This run uses the ASAP7 PDK with modified .lib files. The gates' delay, capacitance and power values were changed, so the results differ from those of the original ASAP7. The other PDK files (.lef, .gds, wire RC) are unchanged.

**config.mk**
```make
export PLATFORM = asap7
export DESIGN_NAME = aurora_fifo_packer_flat
export DESIGN_NICKNAME = d
export VERILOG_FILES = /design/src/rtl/aurora_fifo_packer_pkg.sv /design/src/rtl/aurora_fifo_packer_if.sv /design/src/rtl/aurora_rx_skid_buf.sv /design/src/rtl/aurora_fifo_packer.sv /design/src/flat_wrapper.sv
export SDC_FILE = /design/constraint.sdc
export NUM_CORES = 1
export LEC_CHECK = 0
export ABC_AREA = 1
export ABC_CLOCK_PERIOD_IN_PS = 680
export BUFFER_PORTS_ARGS = -buffer_cell BUFx2_ASAP7_75t_R
export CAP_MARGIN = 20
export CORE_MARGIN = 2.5
export CORE_UTILIZATION = 48
export CORNER = TC
export CTS_CLUSTER_DIAMETER = 8
export DETAILED_ROUTE_END_ITERATION = 8
export MAX_ROUTING_LAYER = M5
export PLACE_DENSITY = 0.68
export SLEW_MARGIN = 10
export SYNTH_ARGS = -nofsm -noshare
export SYNTH_HDL_FRONTEND = slang
export SYNTH_HIERARCHICAL = 1
export SYNTH_MINIMUM_KEEP_SIZE = 0
export SYNTH_SLANG_ARGS = --single-unit
export TC_NLDM_LIB_FILES = /design/modified/asap7sc7p5t_AO_RVT_TT_nldm_211120.lib /design/modified/asap7sc7p5t_INVBUF_RVT_TT_nldm_220122.lib /design/modified/asap7sc7p5t_OA_RVT_TT_nldm_211120.lib /design/modified/asap7sc7p5t_SIMPLE_RVT_TT_nldm_211120.lib /design/modified/asap7sc7p5t_SEQ_RVT_TT_nldm_220123.lib
```
**constraint.sdc**
```tcl
# times in ps, capacitances in fF
create_clock -name clk -period 680 [get_ports clk]
set_input_delay 34 -clock clk [delete_from_list [all_inputs] [get_ports clk]]
set_output_delay 34 -clock clk [all_outputs]
set_load 1 [all_outputs]
```
**src/rtl/aurora_fifo_packer_pkg.sv**
```systemverilog
// Shared types and constants for the Aurora RX to native-FIFO packer.
package aurora_fifo_pkg;

  localparam int unsigned DROP_CNT_W  = 16;
  localparam int unsigned BEAT_DATA_W = 64;

  // Beat as held in the skid buffer. This is the default-width layout;
  // the packer declares the same shape at its own IN_WIDTH.
  typedef struct packed {
    logic                   last;
    logic [BEAT_DATA_W-1:0] data;
  } beat_t;

  // Width of a lane index. A single-lane word still gets a 1-bit counter.
  function automatic int unsigned lane_w(input int unsigned ratio);
    return (ratio > 1) ? $clog2(ratio) : 1;
  endfunction

endpackage

```
**src/rtl/aurora_fifo_packer_if.sv**
```systemverilog
// Aurora RX stream in, native FIFO write port out, plus overflow status.
interface aurora_fifo_packer_if
  import aurora_fifo_pkg::*;
#(
  parameter int unsigned IN_WIDTH = 64,
  parameter int unsigned RATIO    = 4
) ();

  logic                      m_axis_tvalid;
  logic [IN_WIDTH-1:0]       m_axis_tdata;
  logic                      m_axis_tlast;
  logic                      fifo_full;
  logic                      wr_en;
  logic [IN_WIDTH*RATIO-1:0] data_in;
  logic [RATIO-1:0]          data_keep;
  logic                      data_last;
  logic                      overflow;
  logic                      overflow_clr;
  logic [DROP_CNT_W-1:0]     drop_cnt;

  // Stream source and FIFO side.
  modport master (
    output m_axis_tvalid, m_axis_tdata, m_axis_tlast, fifo_full, overflow_clr,
    input  wr_en, data_in, data_keep, data_last, overflow, drop_cnt
  );

  // Packer side.
  modport slave (
    input  m_axis_tvalid, m_axis_tdata, m_axis_tlast, fifo_full, overflow_clr,
    output wr_en, data_in, data_keep, data_last, overflow, drop_cnt
  );

endinterface

```
**src/rtl/aurora_rx_skid_buf.sv**
```systemverilog
// Circular skid buffer. Pointers carry a wrap bit: equal index with differing
// wrap bits means full. The caller only pushes when there is room (or a pop
// frees the head in the same cycle) and only pops when non-empty.
module aurora_rx_skid_buf
  import aurora_fifo_pkg::*;
#(
  parameter type         entry_t = beat_t,
  parameter int unsigned DEPTH   = 4
) (
  input  logic   clk,
  input  logic   rst,
  input  logic   i_push,
  input  logic   i_pop,
  input  entry_t i_data,
  output logic   o_full,
  output logic   o_empty,
  output entry_t o_head
);

  localparam int unsigned AW = $clog2(DEPTH);

  logic [AW:0] r_wr_ptr;
  logic [AW:0] r_rd_ptr;
  entry_t      r_mem [DEPTH];

  // Pointer advance on push/pop.
  always_ff @(posedge clk) begin
    if (rst) begin
      r_wr_ptr <= '0;
      r_rd_ptr <= '0;
    end else begin
      if (i_push) r_wr_ptr <= r_wr_ptr + 1'b1;
      if (i_pop)  r_rd_ptr <= r_rd_ptr + 1'b1;
    end
  end

  // Storage write; contents need no reset since the pointers gate visibility.
  always_ff @(posedge clk) begin
    if (i_push) r_mem[r_wr_ptr[AW-1:0]] <= i_data;
  end

  assign o_empty = (r_wr_ptr == r_rd_ptr);
  assign o_full  = (r_wr_ptr[AW-1:0] == r_rd_ptr[AW-1:0]) &&
                   (r_wr_ptr[AW] != r_rd_ptr[AW]);
  assign o_head  = r_mem[r_rd_ptr[AW-1:0]];

endmodule

```
**src/rtl/aurora_fifo_packer.sv**
```systemverilog
// Packs RATIO Aurora RX beats into one native-FIFO word, closing early on
// tlast. A skid buffer absorbs FIFO back-pressure; beats arriving while it is
// full are dropped and counted.
module aurora_fifo_packer
  import aurora_fifo_pkg::*;
#(
  parameter int unsigned IN_WIDTH  = 64,
  parameter int unsigned RATIO     = 4,
  parameter int unsigned BUF_DEPTH = 4
) (
  input  logic                 clk,
  input  logic                 rst,
  aurora_fifo_packer_if.slave  bus
);

  localparam int unsigned LANE_W = lane_w(RATIO);
  localparam int unsigned WORD_W = IN_WIDTH * RATIO;

  typedef struct packed {
    logic                last;
    logic [IN_WIDTH-1:0] data;
  } beat_w_t;

  beat_w_t w_in_beat;
  beat_w_t w_head;
  logic    w_full;
  logic    w_empty;
  logic    w_completes;
  logic    w_pop;
  logic    w_push;
  logic    w_drop;

  logic [WORD_W-1:0]     w_asm_next;
  logic [RATIO-1:0]      w_keep_next;

  logic [LANE_W-1:0]     r_lane;
  logic [WORD_W-1:0]     r_asm;
  logic [RATIO-1:0]      r_keep;
  logic                  r_wr_en;
  logic [WORD_W-1:0]     r_data_in;
  logic [RATIO-1:0]      r_data_keep;
  logic                  r_data_last;
  logic                  r_overflow;
  logic [DROP_CNT_W-1:0] r_drop_cnt;

  assign w_in_beat = '{last: bus.m_axis_tlast, data: bus.m_axis_tdata};

  // Only a word-completing head beat needs FIFO room; partial lanes always drain.
  assign w_completes = (r_lane == LANE_W'(RATIO - 1)) || w_head.last;
  assign w_pop       = !w_empty && (!w_completes || !bus.fifo_full);
  assign w_push      = !rst && bus.m_axis_tvalid && (!w_full || w_pop);
  assign w_drop      = !rst && bus.m_axis_tvalid && w_full && !w_pop;

  aurora_rx_skid_buf #(
    .entry_t (beat_w_t),
    .DEPTH   (BUF_DEPTH)
  ) u_skid (
    .clk     (clk),
    .rst     (rst),
    .i_push  (w_push),
    .i_pop   (w_pop),
    .i_data  (w_in_beat),
    .o_full  (w_full),
    .o_empty (w_empty),
    .o_head  (w_head)
  );

  // Assembly register with the head beat merged into the current lane.
  always_comb begin
    w_asm_next  = r_asm;
    w_keep_next = r_keep;
    w_asm_next[r_lane*IN_WIDTH +: IN_WIDTH] = w_head.data;
    w_keep_next[r_lane]                     = 1'b1;
  end

  // Lane packing and the registered FIFO write port.
  always_ff @(posedge clk) begin
    if (rst) begin
      r_lane      <= '0;
      r_asm       <= '0;
      r_keep      <= '0;
      r_wr_en     <= 1'b0;
      r_data_in   <= '0;
      r_data_keep <= '0;
      r_data_last <= 1'b0;
    end else begin
      r_wr_en <= 1'b0;
      if (w_pop) begin
        if (w_completes) begin
          r_data_in   <= w_asm_next;
          r_data_keep <= w_keep_next;
          r_data_last <= w_head.last;
          r_wr_en     <= 1'b1;
          r_asm       <= '0;
          r_keep      <= '0;
          r_lane      <= '0;
        end else begin
          r_asm  <= w_asm_next;
          r_keep <= w_keep_next;
          r_lane <= r_lane + 1'b1;
        end
      end
    end
  end

  // Sticky overflow (set beats clear) and saturating drop counter.
  always_ff @(posedge clk) begin
    if (rst) begin
      r_overflow <= 1'b0;
      r_drop_cnt <= '0;
    end else begin
      if (w_drop)                r_overflow <= 1'b1;
      else if (bus.overflow_clr) r_overflow <= 1'b0;
      if (w_drop && (r_drop_cnt != '1)) r_drop_cnt <= r_drop_cnt + 1'b1;
    end
  end

  assign bus.wr_en     = r_wr_en;
  assign bus.data_in   = r_data_in;
  assign bus.data_keep = r_data_keep;
  assign bus.data_last = r_data_last;
  assign bus.overflow  = r_overflow;
  assign bus.drop_cnt  = r_drop_cnt;

endmodule

```
**src/flat_wrapper.sv**
```systemverilog
// flat-port wrapper written by rule: the top's interface ports become plain ports
module aurora_fifo_packer_flat import aurora_fifo_pkg::*;
#(
  parameter int unsigned IN_WIDTH  = 64,
  parameter int unsigned RATIO     = 4,
  parameter int unsigned BUF_DEPTH = 4
)
  (clk, rst, bus_m_axis_tvalid, bus_m_axis_tdata, bus_m_axis_tlast, bus_fifo_full, bus_overflow_clr, bus_wr_en, bus_data_in, bus_data_keep, bus_data_last, bus_overflow, bus_drop_cnt);
  aurora_fifo_packer_if #(.IN_WIDTH(IN_WIDTH), .RATIO(RATIO)) bus_i ();
  input  logic clk;
  input  logic rst;
  input wire logic [$bits(bus_i.m_axis_tvalid)-1:0] bus_m_axis_tvalid;
  input wire logic [$bits(bus_i.m_axis_tdata)-1:0] bus_m_axis_tdata;
  input wire logic [$bits(bus_i.m_axis_tlast)-1:0] bus_m_axis_tlast;
  input wire logic [$bits(bus_i.fifo_full)-1:0] bus_fifo_full;
  input wire logic [$bits(bus_i.overflow_clr)-1:0] bus_overflow_clr;
  output wire logic [$bits(bus_i.wr_en)-1:0] bus_wr_en;
  output wire logic [$bits(bus_i.data_in)-1:0] bus_data_in;
  output wire logic [$bits(bus_i.data_keep)-1:0] bus_data_keep;
  output wire logic [$bits(bus_i.data_last)-1:0] bus_data_last;
  output wire logic [$bits(bus_i.overflow)-1:0] bus_overflow;
  output wire logic [$bits(bus_i.drop_cnt)-1:0] bus_drop_cnt;
  assign bus_i.m_axis_tvalid = bus_m_axis_tvalid;
  assign bus_i.m_axis_tdata = bus_m_axis_tdata;
  assign bus_i.m_axis_tlast = bus_m_axis_tlast;
  assign bus_i.fifo_full = bus_fifo_full;
  assign bus_i.overflow_clr = bus_overflow_clr;
  assign bus_wr_en = bus_i.wr_en;
  assign bus_data_in = bus_i.data_in;
  assign bus_data_keep = bus_i.data_keep;
  assign bus_data_last = bus_i.data_last;
  assign bus_overflow = bus_i.overflow;
  assign bus_drop_cnt = bus_i.drop_cnt;
  aurora_fifo_packer #(.IN_WIDTH(IN_WIDTH), .RATIO(RATIO), .BUF_DEPTH(BUF_DEPTH)) u_core (.clk(clk), .rst(rst), .bus(bus_i));
endmodule
```
**asap7_excerpts/config.mk**
```make
# From asap7/config.mk (excerpt)
# A value set with ?= is a default, which the design's own settings replace.
export DONT_USE_CELLS          = *x1p*_ASAP7* *xp*_ASAP7*
export DONT_USE_CELLS          += SDF* ICG*
export PLACE_DENSITY ?= 0.60
export MIN_ROUTING_LAYER       ?= M2
export MIN_CLK_ROUTING_LAYER   ?= M4
export MAX_ROUTING_LAYER       ?= M7
```
**asap7_excerpts/tech.lef**
```lef
# From asap7/lef/asap7_tech_1x_201209.lef (excerpt)
LAYER M2
  TYPE ROUTING ;
  DIRECTION HORIZONTAL ;
  WIDTH 0.018 ;
  PITCH 0.045 0.036 ;
END M2
LAYER M3
  TYPE ROUTING ;
  DIRECTION VERTICAL ;
  PITCH 0.036 ;
  WIDTH 0.018 ;
END M3
LAYER M4
  TYPE ROUTING ;
  DIRECTION HORIZONTAL ;
  PITCH 0.048 ;
  WIDTH 0.024 ;
END M4
LAYER M5
  TYPE ROUTING ;
  DIRECTION VERTICAL ;
  PITCH 0.048 ;
  WIDTH 0.024 ;
END M5
LAYER M6
  TYPE ROUTING ;
  DIRECTION HORIZONTAL ;
  PITCH 0.064 ;
  WIDTH 0.032 ;
END M6
LAYER M7
  TYPE ROUTING ;
  DIRECTION VERTICAL ;
  PITCH 0.064 ;
  WIDTH 0.032 ;
  TYPE ROUTING ;
  DIRECTION VERTICAL ;
END M7
# From asap7/lef/asap7sc7p5t_28_R_1x_220121a.lef (excerpt)
SITE asap7sc7p5t
  CLASS CORE ;
  SIZE 0.054 BY 0.270 ;
END asap7sc7p5t
```
**asap7_excerpts/setRC.tcl**
```tcl
# From asap7/setRC.tcl (excerpt)
# kohm/um and fF/um, for estimates until the routed wires are extracted.
set_layer_rc -layer M2 -resistance 4.62311E-02 -capacitance 1.84542E-01
set_layer_rc -layer M3 -resistance 3.63251E-02 -capacitance 1.53955E-01
set_layer_rc -layer M4 -resistance 2.03083E-02 -capacitance 1.89434E-01
set_layer_rc -layer M5 -resistance 1.93005E-02 -capacitance 1.71593E-01
set_layer_rc -layer M6 -resistance 1.18619E-02 -capacitance 1.76146E-01
set_layer_rc -layer M7 -resistance 1.25311E-02 -capacitance 1.47030E-01
set_wire_rc -signal -resistance 3.23151E-02 -capacitance 1.73323E-01
set_wire_rc -clock -resistance 5.13971E-02 -capacitance 1.44549E-01
```
**asap7_excerpts/modified/cells.lib**
```liberty
/* modified .lib (not the original values) */
/* An excerpt, not the whole library; the values are the modified ones that the flow read. Cells:
   for some kinds of gate, the type with the most instances after synthesis (run 1). It also covers
   part of the worst setup path after synthesis (run 1). Delay tables are given for some arcs of
   that path, cut to the rows and columns near its slews and loads. Where several tables fit an
   arc's edges, the slowest sets its delay; tables that set no delay on this path are left out.
   Further tables are examples, with their first few index points only. All files have the units and
   conditions of the first. Everything else is left out. */
/* /design/modified/asap7sc7p5t_AO_RVT_TT_nldm_211120.lib (modified) */
library (asap7sc7p5t_AO_RVT_TT_nldm_211120) {
  delay_model : table_lookup;
  capacitive_load_unit (1,ff);
  leakage_power_unit : "1pW";
  time_unit : "1ps";
  voltage_unit : "1V";
  nom_voltage : 0.7;
  lu_table_template (delay_template_7x7_x1) {
    variable_1 : input_net_transition;
    variable_2 : total_output_net_capacitance;
  }
  cell (AO21x1_ASAP7_75t_R) {
    area : 0.08748;
    leakage_power () {
      value : 53.3865;
    }
    pin (Y) {
      direction : output;
      function : "(A1 * A2) + (B)";
      timing () {
        related_pin : "A1";
        timing_sense : positive_unate;
        timing_type : combinational;
        cell_fall (delay_template_7x7_x1) {
          index_1 ("5, 10, 20");
          index_2 ("0.72, 1.44");
          values ( \
            "20.4912, 23.6505", \
            "22.0152, 25.1786", \
            "25.4044, 28.5555" \
          );
        }
      }
    }
    pin (A1) {
      direction : input;
      capacitance : 0.67835;
      rise_capacitance : 0.67835;
      fall_capacitance : 0.667924;
    }
    pin (A2) {
      direction : input;
      capacitance : 0.695424;
      rise_capacitance : 0.695424;
      fall_capacitance : 0.694924;
    }
    pin (B) {
      direction : input;
      capacitance : 0.696299;
      rise_capacitance : 0.688702;
      fall_capacitance : 0.696299;
    }
  }
}
/* /design/modified/asap7sc7p5t_INVBUF_RVT_TT_nldm_220122.lib (modified) */
library (asap7sc7p5t_INVBUF_RVT_TT_nldm_211120) {
  lu_table_template (delay_template_7x7_x1) {
    variable_1 : input_net_transition;
    variable_2 : total_output_net_capacitance;
  }
  cell (BUFx2_ASAP7_75t_R) {
    area : 0.0729;
    leakage_power () {
      value : 65.4845;
    }
    pin (Y) {
      direction : output;
      function : "A";
    }
    pin (A) {
      direction : input;
      capacitance : 0.544965;
      rise_capacitance : 0.544965;
      fall_capacitance : 0.544915;
    }
  }
  cell (BUFx6f_ASAP7_75t_R) {
    area : 0.1458;
    pin (Y) {
      direction : output;
      function : "A";
      timing () {
        related_pin : "A";
        timing_sense : positive_unate;
        timing_type : combinational;
        cell_fall (delay_template_7x7_x1) {
          index_1 ("10, 20, 40");
          index_2 ("2.88, 5.76, 11.52");
          values ( \
            "16.0941, 18.1419, 21.5703", \
            "19.347, 21.3658, 24.7945", \
            "24.8191, 26.9381, 30.4859" \
          );
        }
      }
    }
    pin (A) {
      direction : input;
      capacitance : 1.22693;
      rise_capacitance : 1.22572;
      fall_capacitance : 1.22693;
    }
  }
  cell (INVx1_ASAP7_75t_R) {
    area : 0.04374;
    leakage_power () {
      value : 26.6026;
    }
    pin (Y) {
      direction : output;
      function : "!A";
      timing () {
        related_pin : "A";
        timing_sense : negative_unate;
        timing_type : combinational;
        cell_fall (delay_template_7x7_x1) {
          index_1 ("10, 20, 40");
          index_2 ("0.72, 1.44, 2.88");
          values ( \
            "6.55607, 8.63566, 12.6113", \
            "8.59018, 11.3682, 15.6414", \
            "11.2786, 15.1492, 20.8957" \
          );
        }
      }
    }
    pin (A) {
      direction : input;
      capacitance : 0.52074;
      rise_capacitance : 0.52074;
      fall_capacitance : 0.520503;
    }
  }
}
/* /design/modified/asap7sc7p5t_OA_RVT_TT_nldm_211120.lib (modified) */
library (asap7sc7p5t_OA_RVT_TT_nldm_211120) {
  lu_table_template (delay_template_7x7_x1) {
    variable_1 : input_net_transition;
    variable_2 : total_output_net_capacitance;
  }
  power_lut_template (power_template_7x7_x1) {
    variable_1 : input_transition_time;
    variable_2 : total_output_net_capacitance;
  }
  cell (OAI21x1_ASAP7_75t_R) {
    area : 0.11664;
    leakage_power () {
      value : 70.0425;
    }
    pin (Y) {
      direction : output;
      function : "(!A1 * !A2) + (!B)";
      timing () {
        related_pin : "B";
        timing_sense : negative_unate;
        timing_type : combinational;
        when : "(!A1 * A2)";
        cell_fall (delay_template_7x7_x1) {
          index_1 ("10, 20, 40");
          index_2 ("2.88, 5.76, 11.52");
          values ( \
            "13.6865, 20.7604, 34.6473", \
            "16.4671, 23.4308, 37.472", \
            "21.3031, 29.2268, 43.1612" \
          );
        }
      }
      internal_power () {
        related_pin : "B";
        when : "(!A1 * A2)";
        rise_power (power_template_7x7_x1) {
          index_1 ("5, 10, 20");
          index_2 ("0.72, 1.44, 2.88");
          values ( \
            "0.224411, 0.226821, 0.230694", \
            "0.217874, 0.222239, 0.223826", \
            "0.215033, 0.216309, 0.221342" \
          );
        }
      }
    }
    pin (A1) {
      direction : input;
      capacitance : 1.1569;
      rise_capacitance : 1.1569;
      fall_capacitance : 1.14093;
    }
    pin (A2) {
      direction : input;
      capacitance : 0.990597;
      rise_capacitance : 0.990597;
      fall_capacitance : 0.990519;
    }
    pin (B) {
      direction : input;
      capacitance : 1.30072;
      rise_capacitance : 1.29849;
      fall_capacitance : 1.30072;
    }
  }
}
/* /design/modified/asap7sc7p5t_SIMPLE_RVT_TT_nldm_211120.lib (modified) */
library (asap7sc7p5t_SIMPLE_RVT_TT_nldm_211120) {
  lu_table_template (delay_template_7x7_x1) {
    variable_1 : input_net_transition;
    variable_2 : total_output_net_capacitance;
  }
  power_lut_template (power_template_7x7_x1) {
    variable_1 : input_transition_time;
    variable_2 : total_output_net_capacitance;
  }
  cell (AND2x2_ASAP7_75t_R) {
    area : 0.08748;
    leakage_power () {
      value : 73.3951;
    }
    pin (Y) {
      direction : output;
      function : "(A * B)";
      timing () {
        related_pin : "A";
        timing_sense : positive_unate;
        timing_type : combinational;
        cell_rise (delay_template_7x7_x1) {
          index_1 ("5, 10");
          index_2 ("1.44, 2.88, 5.76");
          values ( \
            "22.1724, 26.261, 33.3645", \
            "23.5545, 27.6308, 34.7616" \
          );
        }
      }
    }
    pin (A) {
      direction : input;
      capacitance : 0.565491;
      rise_capacitance : 0.565491;
      fall_capacitance : 0.550021;
    }
    pin (B) {
      direction : input;
      capacitance : 0.615797;
      rise_capacitance : 0.615449;
      fall_capacitance : 0.615797;
    }
  }
  cell (NAND2x1_ASAP7_75t_R) {
    area : 0.08748;
    leakage_power () {
      value : 73.9008;
    }
    pin (Y) {
      direction : output;
      function : "(!A) + (!B)";
      timing () {
        related_pin : "A";
        timing_sense : negative_unate;
        timing_type : combinational;
        cell_rise (delay_template_7x7_x1) {
          index_1 ("5, 10");
          index_2 ("0.72, 1.44");
          values ( \
            "10.3771, 13.3413", \
            "12.0925, 15.154" \
          );
        }
      }
    }
    pin (A) {
      direction : input;
      capacitance : 0.81195;
      rise_capacitance : 0.81195;
      fall_capacitance : 0.782256;
    }
    pin (B) {
      direction : input;
      capacitance : 0.812071;
      rise_capacitance : 0.810851;
      fall_capacitance : 0.812071;
    }
  }
  cell (NOR2x1_ASAP7_75t_R) {
    area : 0.08748;
    leakage_power () {
      value : 33.6457;
    }
    pin (Y) {
      direction : output;
      function : "(!A * !B)";
      timing () {
        related_pin : "A";
        timing_sense : negative_unate;
        timing_type : combinational;
        cell_rise (delay_template_7x7_x1) {
          index_1 ("5, 10");
          index_2 ("0.72, 1.44");
          values ( \
            "8.16661, 10.6354", \
            "9.48967, 11.9779" \
          );
        }
      }
      internal_power () {
        related_pin : "B";
        rise_power (power_template_7x7_x1) {
          index_1 ("5, 10, 20");
          index_2 ("0.72, 1.44, 2.88");
          values ( \
            "0.155095, 0.158135, 0.160319", \
            "0.150178, 0.154855, 0.156152", \
            "0.146802, 0.149294, 0.152063" \
          );
        }
      }
    }
    pin (A) {
      direction : input;
      capacitance : 1.00136;
      rise_capacitance : 0.963743;
      fall_capacitance : 1.00136;
    }
    pin (B) {
      direction : input;
      capacitance : 1.01718;
      rise_capacitance : 1.01718;
      fall_capacitance : 1.01471;
    }
  }
  cell (OR3x1_ASAP7_75t_R) {
    area : 0.08748;
    leakage_power () {
      value : 70.1384;
    }
    pin (Y) {
      direction : output;
      function : "(A) + (B) + (C)";
      timing () {
        related_pin : "A";
        timing_sense : positive_unate;
        timing_type : combinational;
        cell_fall (delay_template_7x7_x1) {
          index_1 ("10, 20");
          index_2 ("0.72, 1.44");
          values ( \
            "22.7678, 25.8241", \
            "25.2075, 28.2565" \
          );
        }
      }
    }
    pin (A) {
      direction : input;
      capacitance : 0.502783;
      rise_capacitance : 0.502783;
      fall_capacitance : 0.501;
    }
    pin (B) {
      direction : input;
      capacitance : 0.470103;
      rise_capacitance : 0.460482;
      fall_capacitance : 0.470103;
    }
    pin (C) {
      direction : input;
      capacitance : 0.470346;
      rise_capacitance : 0.459827;
      fall_capacitance : 0.470346;
    }
  }
  cell (XOR2x2_ASAP7_75t_R) {
    area : 0.16038;
    leakage_power () {
      value : 105.29;
    }
    pin (Y) {
      direction : output;
      function : "(A * !B) + (!A * B)";
      timing () {
        related_pin : "A";
        timing_sense : positive_unate;
        timing_type : combinational;
        when : "!B";
        cell_rise (delay_template_7x7_x1) {
          index_1 ("5, 10");
          index_2 ("1.44, 2.88");
          values ( \
            "27.1009, 31.697", \
            "28.5201, 33.1131" \
          );
        }
      }
    }
    pin (A) {
      direction : input;
      capacitance : 1.105;
      rise_capacitance : 1.00698;
      fall_capacitance : 1.105;
    }
    pin (B) {
      direction : input;
      capacitance : 1.16644;
      rise_capacitance : 1.16644;
      fall_capacitance : 1.1572;
    }
  }
}
/* /design/modified/asap7sc7p5t_SEQ_RVT_TT_nldm_220123.lib (modified) */
library (asap7sc7p5t_SEQ_RVT_TT_nldm_220123) {
  lu_table_template (delay_template_7x7) {
    variable_1 : input_net_transition;
    variable_2 : total_output_net_capacitance;
  }
  power_lut_template (passive_power_template_7x1) {
    variable_1 : input_transition_time;
  }
  cell (DFFHQNx1_ASAP7_75t_R) {
    area : 0.2916;
    leakage_power () {
      value : 98.7869;
    }
    pin (QN) {
      direction : output;
      function : "IQN";
      timing () {
        related_pin : "CLK";
        timing_sense : non_unate;
        timing_type : rising_edge;
        cell_rise (delay_template_7x7) {
          index_1 ("5, 10");
          index_2 ("0.72, 1.44");
          values ( \
            "37.5085, 41.4068", \
            "38.889, 42.7918" \
          );
        }
      }
    }
    pin (CLK) {
      direction : input;
      capacitance : 0.389284;
      rise_capacitance : 0.389063;
      fall_capacitance : 0.389284;
      internal_power () {
        when : "(!D * !QN)";
        fall_power (passive_power_template_7x1) {
          index_1 ("5, 10");
          values ( \
            "0.367256, 0.365059" \
          );
        }
      }
    }
    pin (D) {
      direction : input;
      capacitance : 0.458234;
      rise_capacitance : 0.458234;
      fall_capacitance : 0.455679;
    }
    ff (IQN,IQNN) {
      clocked_on : "CLK";
      next_state : "!D";
    }
  }
}
```
# results with the modified .lib
After elaboration in Yosys (flattened, before gate mapping). Memory sizes are Yosys's and may differ from the RTL's. A register that Yosys moved wholly into a read port is not among the register bits. Index checks and enable logic that the tools add are counted.

Output and inout port bits: 279. Bits in writable memories: 260. Memories kept: 1. Register bits after elaboration: 547.

Bitwise gates (word level): 2. Muxes and demuxes: 13. Reduce and logical (&&, ||, !) cells: 20. Magnitude comparators: 2. Add/sub/neg operators: 5. Equality and inequality tests: 5. Shifts and indexed selects: 2.

Memory list: u_core.u_skid.r_mem (depth 4, bits a word 65, rd ports 1, clocked after Yosys merged registers in 1, write ports 1, RTL line aurora_rx_skid_buf.sv:24) `entry_t r_mem [DEPTH];`.

Operators with widths (number): $bwmux W256 (1); $mux W256 (1); $shift A64 B34 Y256 const A (1); $shiftx A64 B34 Y256 (1); $neg A8 Y34 (1); $add A16 B1 Y16 const B (1); $ne A16 B16 Y1 const B (1); $logic_and A1 B1 Y1 (8); $add A3 B1 Y3 const B (2); $logic_not A1 Y1 (6); $mux W1 (6); $mux W2 (3); $mux W4 (1); $or A4 B4 Y4 (1); $eq A3 B3 Y1 (1); $logic_or A1 B1 Y1 (3); $lt A2 B3 Y1 const B (1); $add A2 B1 Y2 const B (1); $demux W1 S2 (1); $eq A2 B2 Y1 (1); $eq A2 B2 Y1 const B (1); $ge A2 B1 Y1 const B (1); $reduce_and A2 Y1 (1); $reduce_bool A2 Y1 (1); 3 further kinds (3).

Longest topological paths before layout. Gate-level depths: netlist (run 1).

Word-level depth: 9. Mapped depth: 19. Gate-level depth less buffers: 14.

Modules after synthesis. Netlist (run 1), hierarchy kept.

By module, submodules not included: aurora_fifo_packer (seq. area each 157.756 um^2, cells an instance 2781, times used 1, area an instance 355.606 um^2); aurora_rx_skid_buf (seq. area each 78.149 um^2, cells an instance 1611, times used 1, area an instance 204.033 um^2).

Worst setup path before layout (run 1). No wires, ideal clock.

Path type: register -> register. Start: register (tool-made name). End: memory u_core/u_skid/r_mem[1][14] in the netlist's numbering. Data arrival time: 413.0 ps. Buffers on the path: 7. Cell stages (with the launch flop): 19. Period minus slack after synthesis: 429.6 ps. Setup slack: 250.4 ps. Setup time: 16.6 ps. Data required time: 663.4 ps. Cells stage by stage: DFFHQNx1 -> BUFx3 -> BUFx2 -> BUFx2 -> OAI21x1 -> OA22x2 -> INVx1 -> OAI21x1 -> OAI21x1 -> BUFx6f -> BUFx3 -> INVx1 -> AO21x1 -> INVx1 -> INVx1 -> OR3x1 -> BUFx3 -> BUFx6f -> OAI21x1.

RTL lines (RTL line): end, declared (aurora_rx_skid_buf.sv:24).

Worst setup path after layout (run 1).
Start: register u_core.u_skid.r_wr_ptr[0]. End: memory u_core/u_skid/r_mem[3][54] in the netlist's numbering.

Longest elaborated chain between the ends: 7. Elaborated cells between the ends (all ways): 10. Classes of those cells: 2 x eq/ne; 2 x mux; 6 x reduce/logical.

Ends and longest elaborated chain: start, declared (RTL line aurora_rx_skid_buf.sv:22) `logic [AW:0] r_wr_ptr;`; start signal, assigned (RTL line aurora_rx_skid_buf.sv:32) `if (i_push) r_wr_ptr <= r_wr_ptr + 1'b1;`; $eq A3 B3 Y1 (RTL line aurora_rx_skid_buf.sv:42) `assign o_empty = (r_wr_ptr == r_rd_ptr);`; via u_core.w_empty (RTL line aurora_fifo_packer.sv:27) `logic w_empty;`; $logic_not A1 Y1 (RTL line aurora_fifo_packer.sv:50) `assign w_pop = !w_empty && (!w_completes || !bus.fifo_full);`; $logic_and A1 B1 Y1 (RTL line aurora_fifo_packer.sv:50); $logic_or A1 B1 Y1 (RTL line aurora_fifo_packer.sv:51) `assign w_push = !rst && bus.m_axis_tvalid && (!w_full || w_pop);`; $logic_and A1 B1 Y1 (RTL line aurora_fifo_packer.sv:51); via u_core.w_push (RTL line aurora_fifo_packer.sv:30) `logic w_push;`; $mux W1 (RTL line aurora_rx_skid_buf.sv:39) `if (i_push) r_mem[r_wr_ptr[AW-1:0]] <= i_data;`; $mux W1 (not written as such) (RTL line aurora_rx_skid_buf.sv:39).

The timed path passes the listed nets, and every way through them passes these cells.

Cells and area after synthesis (run 1), for the excerpt's cell types.
Instances and area: INVx1 (number 834, area of all instances 36.479 um^2); OAI21x1 (number 811, area of all instances 94.595 um^2); DFFHQNx1 (number 809, area of all instances 235.904 um^2); NOR2x1 (number 743, area of all instances 64.998 um^2); AO21x1 (number 194, area of all instances 16.971 um^2); NAND2x1 (number 154, area of all instances 13.472 um^2); BUFx2 (number 137, area of all instances 9.987 um^2); AND2x2 (number 65, area of all instances 5.686 um^2); BUFx6f (number 23, area of all instances 3.353 um^2); OR3x1 (number 4, area of all instances 0.350 um^2); XOR2x2 (number 2, area of all instances 0.321 um^2); types not in the excerpt (20) (number 616, area of all instances 77.522 um^2); total (number 4392, area of all instances 559.639 um^2).

Worst setup path after synthesis (run 1), arc by arc. No wires, ideal clock.

Path type: register -> register. Clock arrival at the launching flip-flop: 0.0 ps.

Arc by arc: DFFHQNx1 (pins CLK to QN, edge in and out rise to rise, input transition 0.0 ps, fanout 1, load capacitance 0.64 fF, arc delay 35.7 ps); BUFx3 (pins A to Y, edge in and out rise to rise, input transition 13.7 ps, fanout 5, load capacitance 3.18 fF, arc delay 19.3 ps); BUFx2 (pins A to Y, edge in and out rise to rise, input transition 12.5 ps, fanout 10, load capacitance 5.45 fF, arc delay 26.0 ps); BUFx2 (pins A to Y, edge in and out rise to rise, input transition 25.1 ps, fanout 10, load capacitance 9.91 fF, arc delay 37.5 ps); OAI21x1 (pins A2 to Y, edge in and out rise to fall, input transition 42.7 ps, fanout 1, load capacitance 0.57 fF, arc delay 11.6 ps); OA22x2 (pins A1 to Y, edge in and out fall to fall, input transition 12.1 ps, fanout 2, load capacitance 1.30 fF, arc delay 22.3 ps); INVx1 (pins A to Y, edge in and out fall to rise, input transition 9.8 ps, fanout 2, load capacitance 1.99 fF, arc delay 11.7 ps); OAI21x1 (pins B to Y, edge in and out rise to fall, input transition 17.1 ps, fanout 3, load capacitance 3.68 fF, arc delay 17.6 ps); OAI21x1 (pins A2 to Y, edge in and out fall to rise, input transition 25.9 ps, fanout 2, load capacitance 3.28 fF, arc delay 22.0 ps); BUFx6f (pins A to Y, edge in and out rise to rise, input transition 32.5 ps, fanout 10, load capacitance 5.64 fF, arc delay 22.9 ps); BUFx3 (pins A to Y, edge in and out rise to rise, input transition 12.1 ps, fanout 10, load capacitance 9.34 fF, arc delay 26.6 ps); INVx1 (pins A to Y, edge in and out rise to fall, input transition 28.5 ps, fanout 1, load capacitance 0.67 fF, arc delay 9.5 ps); AO21x1 (pins A1 to Y, edge in and out fall to fall, input transition 10.0 ps, fanout 1, load capacitance 0.52 fF, arc delay 21.1 ps); INVx1 (pins A to Y, edge in and out fall to rise, input transition 9.0 ps, fanout 5, load capacitance 4.53 fF, arc delay 20.0 ps); INVx1 (pins A to Y, edge in and out rise to fall, input transition 35.6 ps, fanout 4, load capacitance 2.32 fF, arc delay 17.6 ps); OR3x1 (pins A to Y, edge in and out fall to fall, input transition 19.9 ps, fanout 2, load capacitance 1.19 fF, arc delay 27.2 ps); BUFx3 (pins A to Y, edge in and out fall to fall, input transition 12.9 ps, fanout 10, load capacitance 11.09 fF, arc delay 28.7 ps); BUFx6f (pins A to Y, edge in and out fall to fall, input transition 26.4 ps, fanout 10, load capacitance 9.91 fF, arc delay 25.7 ps); OAI21x1 (pins A2 to Y, edge in and out fall to rise, input transition 14.8 ps, fanout 1, load capacitance 0.46 fF, arc delay 10.0 ps).

Data arrival time: 413.0 ps. Data required time: 663.4 ps. Setup slack: 250.4 ps.

# results with the modified .lib
==> run_results.csv, run 1 <==
group,metric,value,unit
power_and_ir_drop,power,4.45,mW
worst_setup_path,critPathTopFamily,"simple AND/OR/NAND/NOR gates",
placed_design,port_buffers,348,
routing,wirelength,12.3,mm
power_and_ir_drop,power.density,7220,mW/mm^2
timing,setup_ws,138,ps
clock_network,numClockSinks,809,
outcome,violations,"max-slew violations",
final_layout,stdcell_count,5118,
worst_setup_path,timing.rr.start,"u_core/u_skid/r_wr_ptr[0]$_SDFFE_PP0P_",
routing,num_vias,36000,
die,io_pins,349,
synth,synthesis.nets,4462,
worst_setup_path,path_depth,13,
routing,drt_first_pass_iters,5,
final_layout,syn_to_final_growth,10.1,%
power_and_ir_drop,clockPowerShare,22.7,%
synth,ys.warnings.count,34,
power_and_ir_drop,irDropWorstVdd,0.00501,V
worst_setup_path,cp.required,761,ps
clock_network,cts_tree,"done",
clock_network,clockBufferDepth,3,
placed_design,dpl_cell_area,574,um^2
worst_setup_path,crit_type,"reg2reg",
die,start_util,48.7,%
timing,timing.fmax,1850,MHz
synth,synthDistinctLibCells,31,
timing,fin_tns_setup,0,ps
placed_design,place_ws,163,ps
worst_hold_path,hold_depth,6,
final_layout,drive_gt1_share,20.2,%
outcome,status,"finished with violations",
placed_design,place_hpwl,8.17,mm
worst_setup_path,r2r_cells,13,
final_layout,fillers,6078,
timing,tightestPinTransition,330,ps
timing,drv_slew,14,
worst_setup_path,endpoint_kind,"register",
final_layout,antennaDiodeCount,0,
clock_network,clkTransAtPathRegs,18,ps
routing,drtIter0Drc,470,
synth,synthCells,4392,
timing,rsz0062_at_grt,"false",
die,die_width,39.1,um
timing,relSlewSlack,-2.97,%
die,die_y,39.1,um
power_and_ir_drop,power.leakage,254,nW
die,dieArea,0.00153,mm^2
routing,drtAntennaViolNets,0,
routing,via_per_inst,7.03,
synth,seq_area_frac_synth,42.2,%
clock_network,ctsHtreeMaxLevel,2,
timing,finalHoldViolations,0,
clock_network,insertion_delay,96,ps
grt,gr-total-overflow,0,
clock_network,root_buffer,"BUFx8",
worst_setup_path,path_cells,"XOR2x2 -> NOR3x1 -> NOR2x1 -> INVx1 -> OAI21x1 -> INVx1 -> AO21x1 -> INVx1 -> NAND2x2 -> BUFx3 -> NAND2x1 -> OAI21x1 -> BUFx2",
worst_setup_path,critPathBufInv,5,
worst_setup_path,start_kind,"register",
routing,drc,0,
timing,fin_crit,542,ps
power_and_ir_drop,switchingPower,2.17,mW
grt,grtUsageTotal,12.4,%
final_layout,fin_area,616,um^2
final_layout,mostFrequentLayoutCells,"INVx1, OAI21x1, DFFHQNx1",
timing,skew,10.7,ps
synth,avgSynthCellArea,0.127,um^2
placed_design,dp.cells,4805,
die,core,0.00115,mm^2
job,cap_viol_max_count,0,
clock_network,ctsResizeCount,0,
synth,synth_flop_cell,"DFFHQNx1",
timing,setup_viol,0,
power_and_ir_drop,combPwrFrac,46.2,%
final_layout,fin_nets,4834,
worst_setup_path,cpMostUsedCell,"INVx1",
grt,grt_max_degree,110,
worst_hold_path,hp-start,"bus_m_axis_tdata[30]",
routing,wl_per_cell,2.41,um
worst_hold_path,hold_path_class,"in2reg",
worst_setup_path,crit_fanout,33,
timing,fin_crit_sh,79.7,%
power_and_ir_drop,p_seq_share,31.2,%
worst_setup_path,reg2reg_slack,138,ps
synth,synth_area,560,um^2
grt,grt_pass1_vias,33400,
final_layout,layout_commonest_cell,"INVx1",
grt,grt_first_pass_wirelength,18.8,mm
power_and_ir_drop,p_int,2.28,mW
worst_setup_path,cp_slowest_cell,"DFFHQNx3",
worst_setup_path,crit_path_max_incr_delay,101,ps
worst_setup_path,reg2reg_to,"u_core/u_skid/r_mem[3][54]$_DFFE_PP_",
die,std_cell_rows,125,
synth,async_flop_share,0,%
placed_design,gp_congestion,0.580,
worst_hold_path,min_to,"u_core/u_skid/r_mem[0][30]$_DFFE_PP_",
power_and_ir_drop,p_sw_share,48.8,%
clock_network,cts_made_buffers,52,
synth,ys_seq_elements,809,
worst_setup_path,worstPathArrival,622,ps
-- through the flow --
stage / hold slack (ps) / utilization, %
finish: 5.80 / 53.6
global route: 0.0226 / 53.6
CTS: 0.0737 / 53.5
detailed placement: 41.3 / 49.9
global placement: 41.4 / 49.9
floorplan: 31.6 / -
-- power by group through the flow --
stage	combinational (mW)	sequential, mW	clock [mW]
2_1_floorplan	1.77	1.38	0
3_3_place_gp	2.01	1.41	0
3_5_place_dp	2.02	1.42	0
4_1_cts	2.04	1.39	1.02
5_1_grt	2.18	1.40	1.06
6_report	2.05	1.39	1.01
-- cell type report --
type / count / area (um^2) / share of cell area [%]
multi-input cells: 2422 / 258 / 41.8
inverters: 848 / 37.7 / 6.11
repair buffers: 631 / 50.3 / 8.16
clock inverters: 29 / 6.71 / 1.09
clock buffers: 66 / 18.8 / 3.05
well taps: 313 / 9.13 / 1.48
flip-flops and latches: 809 / 236 / 38.3
-- Yosys cell counts, types with 5 or more instances --
cell type    n  area [um^2]
NAND2x2     14         2.04
AO22x1      65         8.53
AND2x2      65         5.69
NOR2x2      11         1.60
BUFx3      111         9.71
INVx1      834         36.5
NAND3x1      8         1.28
AO21x1     194         17.0
BUFx5       18         2.10
BUFx4f      15         1.75
BUFx6f      23         3.35
INVx2       12        0.700
OA22x2      65         9.48
BUFx2      137         9.99
NOR3x1      12         1.92
OA21x2      66         6.74
OAI22x1    192         28.0
DFFHQNx1   809          236
OAI21x1    811         94.6
NAND2x1    154         13.5
BUFx12f      5         1.31
AOI21x1      5        0.583
NOR2x1     743         65.0
-- state kept, by name, indices dropped and copies added, names as in the netlist, named ones only --
| signal | cells |
|---|---|
| u_core/r_lane | 2 |
| u_core/bus.data_in | 256 |
| u_core/bus.overflow | 1 |
| u_core/u_skid/r_wr_ptr | 3 |
| u_core/bus.wr_en | 1 |
| u_core/bus.data_last | 1 |
| u_core/bus.drop_cnt | 16 |
| u_core/u_skid/r_rd_ptr | 3 |
| u_core/r_asm | 256 |
| u_core/r_keep | 4 |
| u_core/u_skid/r_mem | 260 |
| u_core/bus.data_keep | 4 |
-- worst register-to-register path: stages, from the launching register on --
cell      delay, ps
DFFHQNx3        101
XOR2x2           64
NOR3x1           22
NOR2x1           23
INVx1            14
OAI21x1          27
INVx1            15
AO21x1           19
INVx1            18
NAND2x2          87
BUFx3            75
NAND2x1          33
OAI21x1          10
BUFx2            19
-- cell families after synthesis --
group                     Yosys count  share of synthesized area (%)
buffers and inverters            1161                           11.8
DFF                               809                           42.2
and+or+nand+nor                  1016                           16.4
xor gates and xnor gates            2                         0.0573
AOI/OAI and AO/OA                1404                           29.6
-- per-layer routing --
layer / vias up / global-route usage [%] / routed length [um]
M5: 0 / 1.79 / 348
M6: 0 / - / 0
M7: - / - / 0
M2: 19800 / 21.8 / 4970
M4: 274 / 2.70 / 995
M3: 1385 / 19.7 / 6030
M1: 14600 / - / -
-- worst max path at each step --
stage | start | endpoint | slack, ps
floorplan | register | u_core/u_skid/r_mem[1][14]$_DFFE_PP_ | 250
global placement | u_core/u_skid/r_wr_ptr[0]$_SDFFE_PP0P_ | u_core/u_skid/r_mem[3][61]$_DFFE_PP_ | 166
detailed placement | u_core/u_skid/r_wr_ptr[0]$_SDFFE_PP0P_ | u_core/u_skid/r_mem[3][58]$_DFFE_PP_ | 163
CTS | u_core/u_skid/r_wr_ptr[0]$_SDFFE_PP0P_ | u_core/u_skid/r_mem[3][54]$_DFFE_PP_ | 145
global route | u_core/u_skid/r_wr_ptr[0]$_SDFFE_PP0P_ | u_core/u_skid/r_mem[3][54]$_DFFE_PP_ | 124
finish | u_core/u_skid/r_wr_ptr[0]$_SDFFE_PP0P_ | u_core/u_skid/r_mem[3][54]$_DFFE_PP_ | 138
-- what timing repair did --
action,CTS,global route
hold buffers,214,0
setup buffers,0,0
endpoints found under the hold margin,264,0
Note: power is estimated with default switching activity, not from simulation.
==> run 2: changes to the inputs <==
- ABC_CLOCK_PERIOD_IN_PS: 680 -> 460
- PLACE_DENSITY: 0.68 -> 0.71
- clock period: 680 -> 460 ps (I/O delays scaled with it)
# results with the modified .lib
==> run_results.csv, run 2 (synthesized netlist as in run 1, its figures left out) <==
group,metric,value,unit
outcome,status,"completed",
clock_network,ctsResizeCount,0,
routing,wl_m4,995,um
clock_network,insertion_delay,99,ps
clock_network,numClockSinks,809,
timing,skew,14.4,ps
worst_setup_path,cp.required,545,ps
worst_setup_path,critPathBufInv,6,
die,dieArea,0.00153,mm^2
die,die_width,39.1,um
clock_network,ctsHtreeMaxLevel,2,
worst_setup_path,worstPathArrival,533,ps
timing,finalHoldViolations,0,
job,cap_viol_max_count,0,
routing,drc,0,
clock_network,clockBufferDepth,3,
final_layout,fin_util,54.6,%
worst_setup_path,critPathTopFamily,"compound AO/OA/AOI/OAI gates",
timing,relSlewSlack,22.8,%
clock_network,cts_setup_buffers,0,
final_layout,mostFrequentLayoutCells,"INVx1, OAI21x1, DFFHQNx1",
worst_setup_path,path_depth,14,
power_and_ir_drop,switchingPower,3.24,mW
final_layout,syn_to_final_growth,12.1,%
die,start_util,48.7,%
worst_hold_path,hold_depth,7,
die,core,0.00115,mm^2
timing,fin_crit_sh,97.4,%
grt,use_m3,19.9,%
worst_setup_path,cpMostUsedCell,"OAI21x1",
final_layout,largest_reg_flops,260,
grt,grt_util_m4,2.42,%
power_and_ir_drop,power.density,10500,mW/mm^2
final_layout,layout_commonest_cell,"INVx1",
clock_network,root_buffer,"BUFx8",
worst_hold_path,min_to,"u_core/u_skid/r_mem[0][52]$_DFFE_PP_",
routing,drt_first_pass_iters,4,
clock_network,cts_made_buffers,49,
die,die_y,39.1,um
routing,wl_m2,5.01,mm
power_and_ir_drop,clockPowerShare,21.8,%
placed_design,place_hpwl,8.27,mm
placed_design,port_buffers,348,
worst_setup_path,crit_fanout,68,
routing,drtAntennaViolNets,0,
die,std_cell_rows,125,
worst_setup_path,crit_path_max_incr_delay,87,ps
routing,wirelength,12.5,mm
placed_design,gp_congestion,0.591,
grt,top_usage_layer,"M2",
final_layout,fin_nets,4987,
worst_setup_path,r2r_cells,14,
routing,wl_per_cell,2.36,um
power_and_ir_drop,combPwrFrac,47.4,%
power_and_ir_drop,p_sw_share,49.2,%
worst_hold_path,hp-start,"bus_m_axis_tdata[52]",
die,io_pins,349,
power_and_ir_drop,power.leakage,260,nW
final_layout,drive_gt1_share,22.7,%
power_and_ir_drop,irDropWorstVdd,0.00733,V
timing,rsz0062_at_grt,"false",
worst_setup_path,cp_slowest_cell,"DFFHQNx3",
worst_setup_path,start_kind,"register",
worst_setup_path,endpoint_kind,"register",
worst_setup_path,path_cells,"INVx3 -> OAI21x1 -> OA22x2 -> INVx1 -> OAI21x1 -> OAI21x1 -> INVx1 -> AO21x1 -> INVx1 -> NAND2x1 -> BUFx6f -> OAI21x1 -> OAI21x1 -> BUFx2",
worst_hold_path,hold_path_class,"in2reg",
grt,gr-total-overflow,0,
routing,via_per_inst,7.01,
routing,num_vias,36900,
worst_setup_path,reg2reg_slack,12,ps
routing,drtIter0Drc,587,
timing,tightestPinTransition,247,ps
grt,grt_pass1_vias,34100,
timing,fin_crit,448,ps
timing,fin_tns_setup,0,ps
timing,drv_slew,0,
clock_network,clkTransAtPathRegs,22,ps
grt,grtUsageTotal,12.5,%
power_and_ir_drop,p_int,3.34,mW
clock_network,cts_tree,"done",
final_layout,antennaDiodeCount,0,
worst_setup_path,reg2reg_to,"u_core/u_skid/r_mem[0][34]$_DFFE_PP_",
worst_setup_path,crit_type,"reg2reg",
routing,wl_m3,6.14,mm
grt,grt_max_degree,127,
grt,grtUsagem2,22.3,%
grt,grt_first_pass_wirelength,19.0,mm
power_and_ir_drop,p_seq_share,30.8,%
timing,setup_viol,0,
timing,timing.fmax,2230,MHz
==> run 2: cell count changes in the layout (fill, tap and decap cells not counted), moves of 2 or more <==
cell          delta
BUFx24           -2
CKINVDCx16       +2
BUFx8            +2
BUFx3           +30
CKINVDCx5p33     +6
CKINVDCx6p67     -4
INVx11           -2
INVx8            +2
BUFx2          +122
BUFx16f          -3
==> run 2: tightest hold or removal path, cell delays in order <==
cell and delay [ps]:
BUFx2 14, BUFx2 17, BUFx2 16, BUFx2 15, INVx1 6, BUFx2 22, OAI21x1 8
==> run 2: power groups by stage <==
stage,registers (mW),logic [mW],clock network (mW)
3_3_place_gp,2.06,3.02,0
6_report,2.02,3.12,1.44
2_1_floorplan,2.03,2.62,0
5_1_grt,2.04,3.29,1.51
3_5_place_dp,2.07,3.04,0
4_1_cts,2.03,3.12,1.45
==> run 2: metal layers <==
metal,vias up,part of all wire (%)
M1,14900,-
M7,-,0
M3,1515,49
M2,20300,40
M6,0,0
M5,0,2.6
M4,253,8.0
==> run 2: area by class of cell <==
| cell class | count | area (um^2) |
|---|---|---|
| tap | 313 | 9.13 |
| inverter | 848 | 37.7 |
| timing repair buffer | 787 | 61.9 |
| multi-input combinational | 2422 | 258 |
| clock buffer | 59 | 17.3 |
| fill | 5903 | 522 |
| clock inverter | 32 | 7.71 |
| sequential | 809 | 236 |
==> run 2: through the flow <==
stage                     hold WS (ps)  worst slack, ps  cell area (um^2)  power, mW  cells
after floorplan                   20.6             30.4               560       4.65   4392
after CTS                         2.15             37.1               627       6.60   5268
after global routing              5.94             14.0               628       6.85   5270
after global placement            41.5             64.7               577       5.09   4841
after detailed placement          41.2             60.8               577       5.11   4841
final                             9.66             11.9               628       6.58   5270
==> run 2: worst max path at each step <==
stage | from | to | slack (ps)
after global placement | register | u_core/u_skid/r_mem[2][39]$_DFFE_PP_ | 65
after CTS | register | u_core/u_skid/r_mem[2][37]$_DFFE_PP_ | 37
final | register | u_core/u_skid/r_mem[0][34]$_DFFE_PP_ | 12
after global routing | register | u_core/u_skid/r_mem[2][37]$_DFFE_PP_ | 14
after detailed placement | register | u_core/u_skid/r_mem[2][39]$_DFFE_PP_ | 61
after floorplan | register | u_core/u_skid/r_mem[1][14]$_DFFE_PP_ | 30
==> run 2: timing repair <==
item,CTS,global route
endpoints found under the hold margin,308,0
hold buffers,336,0
setup endpoints to repair,0,0
==> run 3: changes to the inputs <==
- ABC_CLOCK_PERIOD_IN_PS: 460 -> 430
- CAP_MARGIN: 20 -> 40
- PLACE_DENSITY: 0.71 -> 0.68
- clock period: 460 -> 430 ps (I/O delays scaled with it)
# results with the modified .lib
==> run_results.csv, run 3 (synthesized netlist as in run 1, its figures left out) <==
group,metric,value,unit
die,core,0.00115,mm^2
timing,fin_tns_setup,0,ps
power_and_ir_drop,power.density,11300,mW/mm^2
die,die_y,39.1,um
grt,grt_max_degree,123,
routing,drtIter0Drc,616,
final_layout,antennaDiodeCount,0,
final_layout,layout_commonest_cell,"INVx1",
routing,drtAntennaViolNets,0,
clock_network,root_buffer,"BUFx8",
placed_design,port_buffers,348,
power_and_ir_drop,power.leakage,261,nW
placed_design,place_ws,31.4,ps
timing,skew,12.0,ps
worst_setup_path,crit_type,"reg2reg",
worst_setup_path,worstPathArrival,506,ps
clock_network,cts_tree,"done",
placed_design,gp_congestion,0.585,
timing,fin_crit,425,ps
die,start_util,48.7,%
job,cap_viol_max_count,0,
routing,drc,0,
worst_setup_path,reg2reg_slack,5,ps
die,io_pins,349,
timing,setup_ws,5.04,ps
grt,grt_pass1_vias,34200,
timing,drv_slew,59,
worst_setup_path,crit_fanout,49,
die,std_cell_rows,125,
clock_network,ctsHtreeMaxLevel,2,
final_layout,fillers,6030,
die,die_width,39.1,um
final_layout,fin_nets,4984,
worst_hold_path,min_to,"u_core/u_skid/r_mem[3][31]$_DFFE_PP_",
final_layout,fin_util,54.6,%
timing,setup_viol,0,
routing,wirelength,12.5,mm
final_layout,drive_gt1_share,22.6,%
final_layout,syn_to_final_growth,12.2,%
clock_network,clkTransAtPathRegs,18,ps
clock_network,numClockSinks,809,
worst_hold_path,hold_depth,7,
worst_setup_path,reg2reg_to,"u_core/r_asm[94]$_SDFFE_PP0P_",
routing,num_vias,36600,
routing,wl_per_cell,2.37,um
outcome,status,"finished with violations",
timing,fin_crit_sh,98.8,%
placed_design,place_hpwl,8.22,mm
clock_network,clockBufferDepth,3,
worst_setup_path,cp.required,511,ps
grt,gr-total-overflow,0,
timing,finalHoldViolations,0,
routing,via_per_inst,6.95,
worst_setup_path,r2r_cells,11,
timing,rsz0062_at_grt,"false",
routing,drt_first_pass_iters,4,
grt,grt_first_pass_wirelength,19.1,mm
timing,timing.fmax,2350,MHz
timing,relSlewSlack,-12.3,%
clock_network,cts_setup_buffers,0,
die,dieArea,0.00153,mm^2
final_layout,largest_reg_flops,260,
outcome,violations,"max-slew violations",
worst_setup_path,start_kind,"register",
clock_network,insertion_delay,98,ps
grt,grtUsageTotal,12.5,%
final_layout,mostFrequentLayoutCells,"INVx1, OAI21x1, DFFHQNx1",
worst_setup_path,endpoint_kind,"register",
worst_hold_path,hp-start,"bus_m_axis_tdata[31]",
timing,tightestPinTransition,359,ps
power_and_ir_drop,irDropWorstVdd,0.00716,V
clock_network,cts_made_buffers,51,
worst_hold_path,hold_path_class,"in2reg",
[run 3: cell types whose count changed in the layout (fill, tap and decap cells not counted), moves of 2 or more]
cell,delta
BUFx16f,+4
BUFx24,+3
BUFx3,-15
BUFx6f,+8
BUFx8,-5
CKINVDCx10,-4
CKINVDCx5p33,-5
CKINVDCx6p67,+2
INVx11,+2
INVx6,+3
INVx8,+3
[run 3: metrics by stage]
stage	hold WS [ps]	power (mW)	instances	instance area, um^2
2_1_floorplan	19.1	4.97	4392	560
3_3_place_gp	41.4	5.46	4833	577
3_5_place_dp	41.3	5.49	4835	578
4_1_cts	0.195	7.11	5265	626
5_1_grt	3.10	7.38	5268	628
6_report	9.51	7.07	5268	628
[run 3: how the worst max path moves through the flow]
stage                                                 to  slack, ps  cells past startpoint
detailed placement  u_core/u_skid/r_mem[2][45]$_DFFE_PP_         31                     13
global route        u_core/u_skid/r_mem[2][18]$_DFFE_PP_          1                     14
global placement    u_core/u_skid/r_mem[2][51]$_DFFE_PP_         28                     13
CTS                 u_core/u_skid/r_mem[2][35]$_DFFE_PP_          8                     14
finish                     u_core/r_asm[94]$_SDFFE_PP0P_          5                     11
floorplan           u_core/u_skid/r_mem[1][14]$_DFFE_PP_        0.4                     18
[run 3: metal layers]
layer	up-vias	wire, um	global-route usage (%)
M3	1347	6120	20.0
M7	-	0	-
M2	20100	5090	22.4
M1	14900	-	-
M6	0	0	-
M4	286	959	2.53
M5	0	338	1.74
[run 3: timing repair]
action | in CTS | in global routing
endpoints found under the setup margin | 0 | 14
resized for setup | 0 | 4
endpoints found under the hold margin | 279 | 0
hold buffers | 336 | 0
[run 3: area by class of cell]
cell class / instances / area (um^2) / share of cell area (%)
clock inverters: 33 / 6.01 / 0.957
multi-input cells: 2422 / 258 / 41.1
inverters: 848 / 37.7 / 6.00
clock buffers: 61 / 18.1 / 2.89
well taps: 313 / 9.13 / 1.45
repair buffers: 782 / 63.0 / 10.0
flip-flops and latches: 809 / 236 / 37.6
[run 3: where the power goes]
part           leakage, nW  switching (mW)  total, mW  internal, mW
sequential            77.4           0.272       2.17          1.90
clock                 16.6           0.818       1.56         0.745
combinational          167            2.37       3.34         0.973
[run 3: critical path, cell delays in order, from the launching register on]
cell,delay [ps]
DFFHQNx3,71
INVx5,24
BUFx6f,33
BUFx24,35
BUFx24,48
NOR2x1,21
OA22x2,31
NOR2x1,13
AO21x1,32
NOR2x1,13
OAI21x1,9
INVx1,11
